--- config.mk ---
export PLATFORM = ihp-sg13g2
export DESIGN_NAME = demux64x1_2
export DESIGN_NICKNAME = d
export VERILOG_FILES = /design/src/rtl/demux64x1_2.sv
export SDC_FILE = /design/constraint.sdc
export NUM_CORES = 1
export LEC_CHECK = 0
export BUFFER_PORTS_ARGS = -buffer_cell sg13g2_buf_2
export CAP_MARGIN = 30
export CORE_UTILIZATION = 50
export CTS_CLUSTER_DIAMETER = 80
export DETAILED_ROUTE_END_ITERATION = 8
export GPL_ROUTABILITY_DRIVEN = 0
export GPL_TIMING_DRIVEN = 0
export PLACE_DENSITY = 0.74
export SLEW_MARGIN = 20
export SYNTH_ARGS = -nofsm -noshare
export SYNTH_HDL_FRONTEND = slang
export SYNTH_SLANG_ARGS = --single-unit
--- constraint.sdc ---
create_clock -name clk -period 1.4 [get_ports clk]
set_clock_uncertainty 0.15 [all_clocks]
set_input_delay 0.14 -clock clk [delete_from_list [all_inputs] [get_ports clk]]
set_output_delay 0.14 -clock clk [all_outputs]
set_load 0.1 [all_outputs]
--- src/rtl/demux64x1_2.sv ---
`default_nettype none
// ============================================================================
//  Module   : demux64x1_2
//  Purpose  : Routes a 64-bit valid/ready stream to one of two output streams,
//             each buffered by its own DEPTH-entry FIFO with a delivery counter.
//  Revision : 1.0  initial release
// ============================================================================
module demux64x1_2 #(
    parameter int DEPTH = 2
) (
    input  logic        clk,
    input  logic        reset_n,
    input  logic [63:0] in_data,
    input  logic        in_sel,
    input  logic        in_valid,
    output logic        in_ready,
    output logic [63:0] out_a_data,
    output logic        out_a_valid,
    input  logic        out_a_ready,
    output logic [63:0] out_b_data,
    output logic        out_b_valid,
    input  logic        out_b_ready,
    output logic [15:0] count_a,
    output logic [15:0] count_b
);

    localparam int AW = $clog2(DEPTH);
    localparam int PW = AW + 1;

    logic [1:0]  w_full;
    logic [1:0]  w_empty;
    logic [1:0]  w_push;
    logic [1:0]  w_pop;
    logic [1:0]  w_out_ready;
    logic        w_accept;
    logic [63:0] w_head  [2];
    logic [15:0] w_count [2];

    // Ready looks only at the addressed FIFO's fullness, never at the sinks.
    assign in_ready    = ~w_full[in_sel];
    assign w_accept    = in_valid & in_ready;
    assign w_push[0]   = w_accept & ~in_sel;
    assign w_push[1]   = w_accept &  in_sel;
    assign w_out_ready = {out_b_ready, out_a_ready};

    generate
        for (genvar p = 0; p < 2; p++) begin : g_port
            logic [PW-1:0] r_wr_ptr;
            logic [PW-1:0] r_rd_ptr;
            logic [15:0]   r_count;
            logic [63:0]   r_mem [DEPTH];

            assign w_empty[p] = (r_wr_ptr == r_rd_ptr);
            assign w_full[p]  = (r_wr_ptr[AW] != r_rd_ptr[AW]) &&
                                (r_wr_ptr[AW-1:0] == r_rd_ptr[AW-1:0]);
            assign w_pop[p]   = ~w_empty[p] & w_out_ready[p];
            assign w_head[p]  = r_mem[r_rd_ptr[AW-1:0]];
            assign w_count[p] = r_count;

            always_ff @(posedge clk or negedge reset_n) begin
                if (!reset_n) begin
                    r_wr_ptr <= '0;
                    r_rd_ptr <= '0;
                    r_count  <= '0;
                end else begin
                    if (w_push[p]) begin
                        r_wr_ptr <= r_wr_ptr + PW'(1);
                    end
                    if (w_pop[p]) begin
                        r_rd_ptr <= r_rd_ptr + PW'(1);
                        r_count  <= r_count + 16'd1;
                    end
                end
            end

            // Storage needs no reset: contents are only visible behind valid.
            always_ff @(posedge clk) begin
                if (w_push[p]) begin
                    r_mem[r_wr_ptr[AW-1:0]] <= in_data;
                end
            end
        end
    endgenerate

    assign out_a_data  = w_head[0];
    assign out_a_valid = ~w_empty[0];
    assign out_b_data  = w_head[1];
    assign out_b_valid = ~w_empty[1];
    assign count_a     = w_count[0];
    assign count_b     = w_count[1];

endmodule
`default_nettype wire

==> impl_results.md, run 1 <==
- Post-synth top area cell: dfrbpq_1
- Switch Pwr: 0.0195 W
- Remaining DRCs: 0
- Largest net degree at the start of global routing: 9
- Seq pwr share: 0.341
- HPWL Detailed: 34,700 um
- Gate power share: 0.529
- Hold path depth: 5
- Synthesized cell area: 23,800 um2
- Slew Limit Fails: 0
- Kind of critical path: flop to output port
- Tot Pwr: 0.0543 W
- Critical path peak fanout: 8
- Most frequent cells in the layout: mux2_1, dfrbpq_1, tiehi
- CTS clock-pin slew for the worst setup and hold paths: 0.03 ns
- Die height: 253 um
- Total track usage: 0.100
- Row count: 57
- Longest Clk Path Bufs: 3
- Grt total ovfl: 0
- Max_cap viols: 0
- Setup Viol. Count Final: 139
- I/O pin cnt: 233
- VDD IR max: 59,500 uV
- CTS tree: built
- Reg2reg start: g_port[1].r_rd_ptr[0]
- Register area share after synthesis: 0.610
- Nets@finish: 1,664
- Port Buffers: 232
- Post-layout minimum cycle time: 1.50 ns
- PwrDens: 1500 nW/um2
- Max Freq: 667 MHz
- CP Capture Type: output port
- Antenna violations before repair: 0
- Hold Path End: g_port[1].r_wr_ptr[0]
- Internal: 0.0347 W
- CTS buffer count: 46
- FILL cells: 1,553
- Worst slack at placement: -0.678 ns
- Core area: 46,800 um2
- Share of the synthesized area in the top cell type: 0.610
- Root Buffer: buf_8
- Most common cell after layout, fill and taps aside: mux2_1
- H-tree Lvls: 3
- Clock Latency Late Sink: 0.30 ns
- Worst-Margin Slew: 0.254 ns
- Slew headroom: 0.899
- Worst flop-to-flop path endpoint: count_b[9]
- Clock sink count: 296
- Pre-Repair DR Iteration Count: 4
- Area grow syn2layout: 52.4%
- Status: finished with violations
- RSZ-0062 raised after global routing: yes
- Final number of hold-violating endpoints: 0
- Share of layout cells above drive strength 1: 0.298
- Vias in the first global route: 9,611
- Leak: 1110 nW
- N_taps: 0
- Setup ws final: -0.0994 ns
- Clock power frac: 0.130
- Vias post-DR: 8,751
- Max-fanout violation count: 0
- Violated checks: negative setup slack
- Avg Cell Area, Syn: 27.4 um2
- Multi-input gate area: 8610 um2
- Synth Flop Type: dfrbpq_1
- WP data required: 1.11 ns
- Reg2reg path depth: 10
- Die Wd: 253 um
- Net Sw Frac: 0.360
- Arr. time, crit path: 1.21 ns
- Register area: 14,500 um2
- Fin area: 36,200 um2
- DR iter-0 viols: 372
- Initial core utilization: 0.508
- Routed WL: 52,200 um
- Synth area leaders: dfrbpq_1, mux2_1, buf_8
- Fin crit share: 1.07
- Placed cell area: 28,100 um2
- Routed vias/inst: 5.49
- Hold WS: 0.0467 ns
- HP Class: input pin to flop
- Mapped Cells: 867
- WL per Instance: 32.7 um
- Post-route ant nets: 0
- Post-synth cell types: 24
- First-pass GRT wire length: 74,800 um
- R2r setup slk: -0.05 ns
- Die Area: 64,000 um2
- Ant. Diodes: 0
- Critical Path Start Type: flop
- Synth Register Bits: 296
- Hold Crit Start: in_valid
- Number of synthesis warnings: 1
-- layout make-up --
class / count / area share
clock buffers: 49 / 0.0559
tie cells: 256 / 0.0513
inverters: 10 / 0.00155
multi-input cells: 504 / 0.238
flip-flops and latches: 296 / 0.401
repair buffers: 425 / 0.213
plain buffers: 55 / 0.0394
-- critical path: stages, from the launching register on --
cell and delay, ns:
dfrbpq_1 0.18, buf_8 0.09, buf_16 0.07, buf_16 0.08, buf_16 0.07, buf_1 0.08, mux2_2 0.21, buf_8 0.12
-- worst max path at each step --
stage	start	cells after the start	slack, ns	endpoint
after floorplan	count_a[7]	4	0.02	count_a[15]
after global routing	g_port[1].r_rd_ptr[0]	7	-0.20	out_b_data[16]
after global placement	g_port[0].r_rd_ptr[0]	5	-0.20	out_a_data[31]
after CTS	g_port[1].r_rd_ptr[0]	7	-0.14	out_b_data[50]
after detailed placement	g_port[1].r_wr_ptr[1]	8	-0.68	g_port[1].r_mem[0][18]
final	g_port[1].r_rd_ptr[0]	7	-0.1	out_b_data[16]
-- power by group through the flow --
stage / Sequential (W) / Combinational (W) / Clock [W]
floorplan: 0.0186 / 0.0161 / 0
global placement: 0.0183 / 0.0202 / 0
detailed placement: 0.0185 / 0.0206 / 0
CTS: 0.0184 / 0.0262 / 0.00708
global route: 0.0188 / 0.0297 / 0.00742
finish: 0.0185 / 0.0287 / 0.00705
-- metrics by stage --
| step | TNS [ns] | util | std cells |
|---|---|---|---|
| after floorplan | 0 | - | 1122 |
| after global placement | -12.87 | 0.593 | 1354 |
| after detailed placement | -144.68 | 0.601 | 1407 |
| after CTS | -10.24 | 0.733 | 1549 |
| after global routing | -21.96 | 0.774 | 1595 |
| final | -6.85 | 0.774 | 1595 |
-- repair_timing --
| action | CTS | global route |
|---|---|---|
| resized for setup | 412 | 159 |
| endpoints found under the hold margin | 263 | 0 |
| setup endpoints to repair | 386 | 258 |
| hold buffers | 67 | 0 |
| pin swaps | 6 | 35 |
| setup buffers | 27 | 51 |
-- cells in the mapped netlist, types with 2 or more instances --
master and count:
mux2_1 384, o21ai_1 3, buf_1 16, dfrbpq_1 296
nor4_2 6, a21oi_1 5, xor2_1 25, inv_1 10
buf_2 9, nor2_1 6, nand2_1 12, buf_4 13
buf_8 18, nand2b_1 2, nor3_1 9, nand4_1 10
nand3_1 8, and4_1 2, xnor2_1 21, nor4_1 8
-- routing by layer --
metal | wire length, um | vias up | global-route usage
Metal1 | - | 4553 | -
Metal2 | 29900 | 4122 | 0.256
Metal3 | 21900 | 74 | 0.156
Metal4 | 448 | 2 | 0
Metal5 | 78 | - | 0
-- logic make-up after synthesis --
logic type,synth area share
xor+xnor,0.0281
mux,0.293
flops,0.610
simple gates,0.0288
other cells,0.000305
buf+inv,0.0364
compound gates,0.00366
-- state kept, by name, indices dropped and copies added (netlist names) --
register / count
count_a: 16
g_port.r_rd_ptr: 4
count_b: 16
g_port.r_wr_ptr: 4
g_port.r_mem: 256
(Power assumes the default switching activity.)
==> inputs of run 2 (changes only) <==
==> constraint.sdc (replaced) <==
create_clock -name clk -period 1.8 [get_ports clk]
set_clock_uncertainty 0.15 [all_clocks]
set_input_delay 0.18 -clock clk [delete_from_list [all_inputs] [get_ports clk]]
set_output_delay 0.18 -clock clk [all_outputs]
set_load 0.1 [all_outputs]
==> run 2 against run 1 <==
Compared with the run above:
- global-route usage shrank 0.79 points
- clock power decreased by 23%
- die area stayed put
- highest routed layer unchanged
- critical endpoint is now out_b_data[43]
- the flow now finishes without violations
- flip-flop and latch count unchanged
- total power down 33%
- final cell count decreased by 4.6%
- non-clock buffer count shrank 74
- worst setup slack improved by 0.19 ns
- final area shrank 12%
- routed wire length fell by 13%
- register-to-register slack improved by 0.18 ns
==> impl_results.md, run 2 (synthesis results as in run 1) <==
- Fin area: 31,800 um2
- Hold WS: 0.0272 ns
- Clock Latency Late Sink: 0.31 ns
- Fin crit share: 0.951
- Routed vias/inst: 5.34
- Pre-Repair DR Iteration Count: 4
- Vias post-DR: 8,127
- CP Capture Type: output port
- Initial core utilization: 0.508
- Nets@finish: 1,590
- Slew headroom: 0.884
- Final core occ: 0.679
- Area grow syn2layout: 33.7%
- Setup Viol. Count Final: 0
- Kind of critical path: flop to output port
- Routed wl Metal4: 304 um
- Core area: 46,800 um2
- Port Buffers: 232
- Placed cell area: 28,100 um2
- Die Wd: 253 um
- Slew Limit Fails: 0
- PwrDens: 1150 nW/um2
- Max-fanout violation count: 0
- DR iter-0 viols: 295
- First-pass GRT wire length: 69,200 um
- DP Cell Count: 1,407
- Highest routed layer: Metal5
- Most frequent cells in the layout: mux2_1, dfrbpq_1, tiehi
- Ant. Diodes: 0
- Arr. time, crit path: 1.38 ns
- WL per Instance: 29.9 um
- Post-layout minimum cycle time: 1.71 ns
- WP data required: 1.47 ns
- Row count: 57
- Routed WL: 45,500 um
- Die height: 253 um
- Vias in the first global route: 9,392
- Total track usage: 0.0925
- Critical Path Start Type: flop
- Grt total ovfl: 0
- Post-route ant nets: 0
- Share of layout cells above drive strength 1: 0.247
- Final number of hold-violating endpoints: 0
- Most common cell after layout, fill and taps aside: mux2_1
- CTS clock-pin slew for the worst setup and hold paths: 0.03 ns
- Post-CTS setup buffers: 0
- Critical path peak fanout: 8
- Metal2 WL: 24,400 um
- Final std cells w/o fill: 1,521
- Largest register FFs: 256
- HP Class: input pin to flop
- RSZ-0062 raised after global routing: no
- Longest Clk Path Bufs: 3
- H-tree Lvls: 3
- Largest net degree at the start of global routing: 9
- Metal3 routed WL: 20,700 um
- Leak: 1230 nW
- N_taps: 0
- FILL cells: 1,986
- Status: completed
- Die Area: 64,000 um2
- Max_cap viols: 0
- HPWL Detailed: 34,300 um
- I/O pin cnt: 233
- CTS buffer count: 46
- Root Buffer: buf_8
- VDD IR max: 18,900 uV
- Post-route setup TNS: 0 ns
- Clock sink count: 296
- Antenna violations before repair: 0
- Max Freq: 584 MHz
- CTS tree: built
- Worst-Margin Slew: 0.291 ns
- Remaining DRCs: 0
## run 2: area by class of cell
type / count / area, um2 / area share
multi-input cells: 504 / 8410 / 0.264
inverters: 10 / 54.4 / 0.00171
tie cells: 256 / 1860 / 0.0584
repair buffers: 350 / 4130 / 0.130
clock buffers: 49 / 2030 / 0.0637
flip-flops and latches: 296 / 14500 / 0.456
plain buffers: 56 / 826 / 0.0260
## run 2: what timing repair did
| action | in CTS | in global routing |
|---|---|---|
| gates resized for setup | 91 | 41 |
| hold endpoints to repair | 257 | 0 |
| hold buffers | 65 | 0 |
| endpoints found under the setup margin | 255 | 222 |
## run 2: worst paths after layout
check / startpoint / endpoint / slack, ns / depth (start not counted)
worst min-delay path: out_a_ready / g_port[0].r_rd_ptr[1] / 0.03 / 5
worst max register to register: g_port[1].r_wr_ptr[1] / g_port[1].r_mem[0][23] / 0.13 / 8
min in group asynchronous: reset_n / g_port[1].r_rd_ptr[0] / 0.05 / 2
worst max-delay path: g_port[1].r_rd_ptr[0] / out_b_data[43] / 0.09 / 7
worst min register to register: count_b[15] / count_b[15] / 0.13 / 1
max in group asynchronous: reset_n / g_port[0].r_rd_ptr[0] / 0.86 / 4
## run 2: per-layer routing
| metal | vias to the layer above | track usage |
|---|---|---|
| Metal4 | 4 | 0 |
| Metal2 | 3688 | 0.224 |
| Metal5 | - | 0 |
| Metal1 | 4388 | - |
| Metal3 | 47 | 0.153 |
## run 2: critical path, cell delays in order (launching register included)
cell      delay, ns
dfrbpq_1       0.18
buf_8          0.08
buf_2          0.11
buf_8          0.12
buf_2          0.12
buf_8          0.11
mux2_1         0.19
buf_4          0.16
## run 2: through the flow
step	setup WS (ns)	total power, W
after floorplan	0.313	0.0269
after global placement	0.175	0.0299
after detailed placement	-0.286	0.0303
after CTS	0.000166	0.0365
after global routing	0.00314	0.0378
final	0.0887	0.0365
## run 2: where the power goes
part	switching [W]	internal (W)
clock network	0.00187	0.00358
logic	0.0110	0.00578
registers	0.00109	0.0132
total	0.0140	0.0225
==> inputs of run 3 (changes only) <==
--- a/config.mk
+++ b/config.mk
@@ -5,14 +5,14 @@
 export SDC_FILE = /design/constraint.sdc
 export NUM_CORES = 1
 export LEC_CHECK = 0
-export BUFFER_PORTS_ARGS = -buffer_cell sg13g2_buf_2
 export CAP_MARGIN = 30
 export CORE_UTILIZATION = 50
 export CTS_CLUSTER_DIAMETER = 80
 export DETAILED_ROUTE_END_ITERATION = 8
+export DONT_BUFFER_PORTS = 1
 export GPL_ROUTABILITY_DRIVEN = 0
 export GPL_TIMING_DRIVEN = 0
-export PLACE_DENSITY = 0.74
+export PLACE_DENSITY = 0.68
 export SLEW_MARGIN = 20
 export SYNTH_ARGS = -nofsm -noshare
 export SYNTH_HDL_FRONTEND = slang
==> run 3 against run 2 <==
Compared with the run above:
- register-to-register slack about the same
- clock-buffer cell count rose by 1
- global-route usage fell by 0.35 points
- routed wire length shrank 3.7%
- maximum frequency is essentially flat
- critical endpoint is now out_b_data[57]
- largest power group is now registers
- highest routed layer is now Metal4
==> impl_results.md, run 3 (synthesis results as in run 1) <==
- Vias post-DR: 7,250
- Post-route ant nets: 0
- Net Sw Frac: 0.392
- Final core occ: 0.634
- Clock Latency Late Sink: 0.30 ns
- Max_cap viols: 0
- WL per Instance: 33.6 um
- Fin area: 29,700 um2
- Clock sink count: 296
- Final number of hold-violating endpoints: 0
- Port Buffers: 0
- Kind of critical path: flop to output port
- Root Buffer: buf_8
- Reg2reg path depth: 8
- Fin crit share: 0.951
- Nets@finish: 1,368
- N_taps: 0
- Critical path, cell by cell: buf_8 > buf_1 > buf_1 > mux2_1
- CTS tree: built
- First-pass GRT wire length: 65,400 um
- Post-route setup TNS: 0 ns
- Row count: 57
- HP Class: input pin to flop
- Post-layout minimum cycle time: 1.71 ns
- Most frequent cells in the layout: mux2_1, dfrbpq_1, tiehi
- I/O pin cnt: 233
- Critical path peak fanout: 8
- CTS clock-pin slew for the worst setup and hold paths: 0.03 ns
- HPWL Detailed: 32,700 um
- RSZ-0062 raised after global routing: no
- Critical Path Start Type: flop
- H-tree Lvls: 3
- Placed cell area: 26,000 um2
- Hold path depth: 5
- Die height: 253 um
- VDD IR max: 9320 uV
- Status: completed
- Slew Limit Fails: 0
- Antenna violations before repair: 0
- Worst-Margin Slew: 0.625 ns
- Slew headroom: 0.751
- Seq pwr share: 0.422
- Ant. Diodes: 0
- Largest register FFs: 256
- Internal: 0.0213 W
- Share of layout cells above drive strength 1: 0.186
- Largest net degree at the start of global routing: 41
- Crit-path slowest cell: mux2_1
- Largest stage delay on the critical path: 0.46 ns
- PwrDens: 1180 nW/um2
- Area grow syn2layout: 25.0%
- Gate power share: 0.418
- Grt total ovfl: 0
- Core area: 46,800 um2
- Die Wd: 253 um
- Remaining DRCs: 0
- WP data required: 1.47 ns
- Clock power frac: 0.160
- Crit-path most repeated cell: buf_1
- Arr. time, crit path: 1.38 ns
- Routed WL: 43,800 um
- Hold WS: 0.121 ns
- Switch Pwr: 0.0137 W
- Most common cell after layout, fill and taps aside: mux2_1
- Max Freq: 584 MHz
- DR iter-0 viols: 217
- Setup Viol. Count Final: 0
- Longest Clk Path Bufs: 3
- CP Capture Type: output port
- Routed vias/inst: 5.56
- Initial core utilization: 0.508
- CTS buffer count: 48
- Max-fanout violation count: 0
- Die Area: 64,000 um2
- Total track usage: 0.0890
- Pre-Repair DR Iteration Count: 4
- Vias in the first global route: 8,378
- Leak: 1330 nW
run 3: changes by cell type in the layout (fill, tap and decap cells not counted), sizes merged:
| cell | previous run | this run |
|---|---|---|
| buf | 390 | 162 |
| inv | 10 | 15 |
| dlygate4sd3 | 65 | 70 |
run 3: critical path: cells and delay by family (launching register included):
family	cells	cell delay, ns
buffers and inverters	3	0.43
muxes	1	0.46
DFF	1	0.18
run 3: repair_timing:
item                                    CTS  global route
pin swaps                                 0             2
gates resized for setup                 127            39
endpoints found under the setup margin  273           221
setup buffers                             0             4
hold buffers                             70             0
endpoints found under the hold margin   311             0
cloned                                    0             0
run 3: final timing paths:
check / slack, ns / end / from
max: 0.09 / out_b_data[57] / g_port[1].r_rd_ptr[0]
min: 0.12 / g_port[0].r_mem[1][0] / in_valid
max in group asynchronous: 0.73 / count_a[1] / reset_n
min in group asynchronous: 0.39 / count_a[8] / reset_n
max reg2reg: 0.13 / g_port[0].r_mem[0][11] / g_port[0].r_wr_ptr[1]
min reg2reg: 0.16 / g_port[0].r_wr_ptr[1] / g_port[0].r_wr_ptr[1]
run 3: per-stage QoR:
| step | worst slack [ns] | power (W) | instances |
|---|---|---|---|
| after floorplan | 0.313 | 0.0269 | 1122 |
| after global placement | 0.0906 | 0.0285 | 1122 |
| after detailed placement | -0.310 | 0.0289 | 1168 |
| after CTS | 0.00119 | 0.0352 | 1293 |
| after global routing | 0.00214 | 0.0362 | 1303 |
| final | 0.0881 | 0.0350 | 1303 |
run 3: per-layer routing:
layer | part of all wire | wire length [um] | GRT usage
Metal4 | 0.0014 | 60 | 0
Metal3 | 0.47 | 20500 | 0.151
Metal2 | 0.53 | 23200 | 0.211
Metal5 | 0 | 0 | 0
run 3: power by group through the flow:
stage / clock [W] / sequential, W / combinational, W
finish: 0.00560 / 0.0148 / 0.0147
global route: 0.00591 / 0.0150 / 0.0153
CTS: 0.00568 / 0.0148 / 0.0147
floorplan: 0 / 0.0144 / 0.0125
detailed placement: 0 / 0.0149 / 0.0140
global placement: 0 / 0.0148 / 0.0138
run 3: cell type report:
| class | count | area (um2) |
|---|---|---|
| Buffer | 56 | 836 |
| Multi-Input combinational cell | 504 | 8570 |
| Timing Repair Buffer | 126 | 1780 |
| Clock buffer | 50 | 2070 |
| Tie cell | 256 | 1860 |
| Clock inverter | 5 | 36.3 |
| Inverter | 10 | 54.4 |
| Fill cell | 2112 | 17100 |
| Sequential cell | 296 | 14500 |
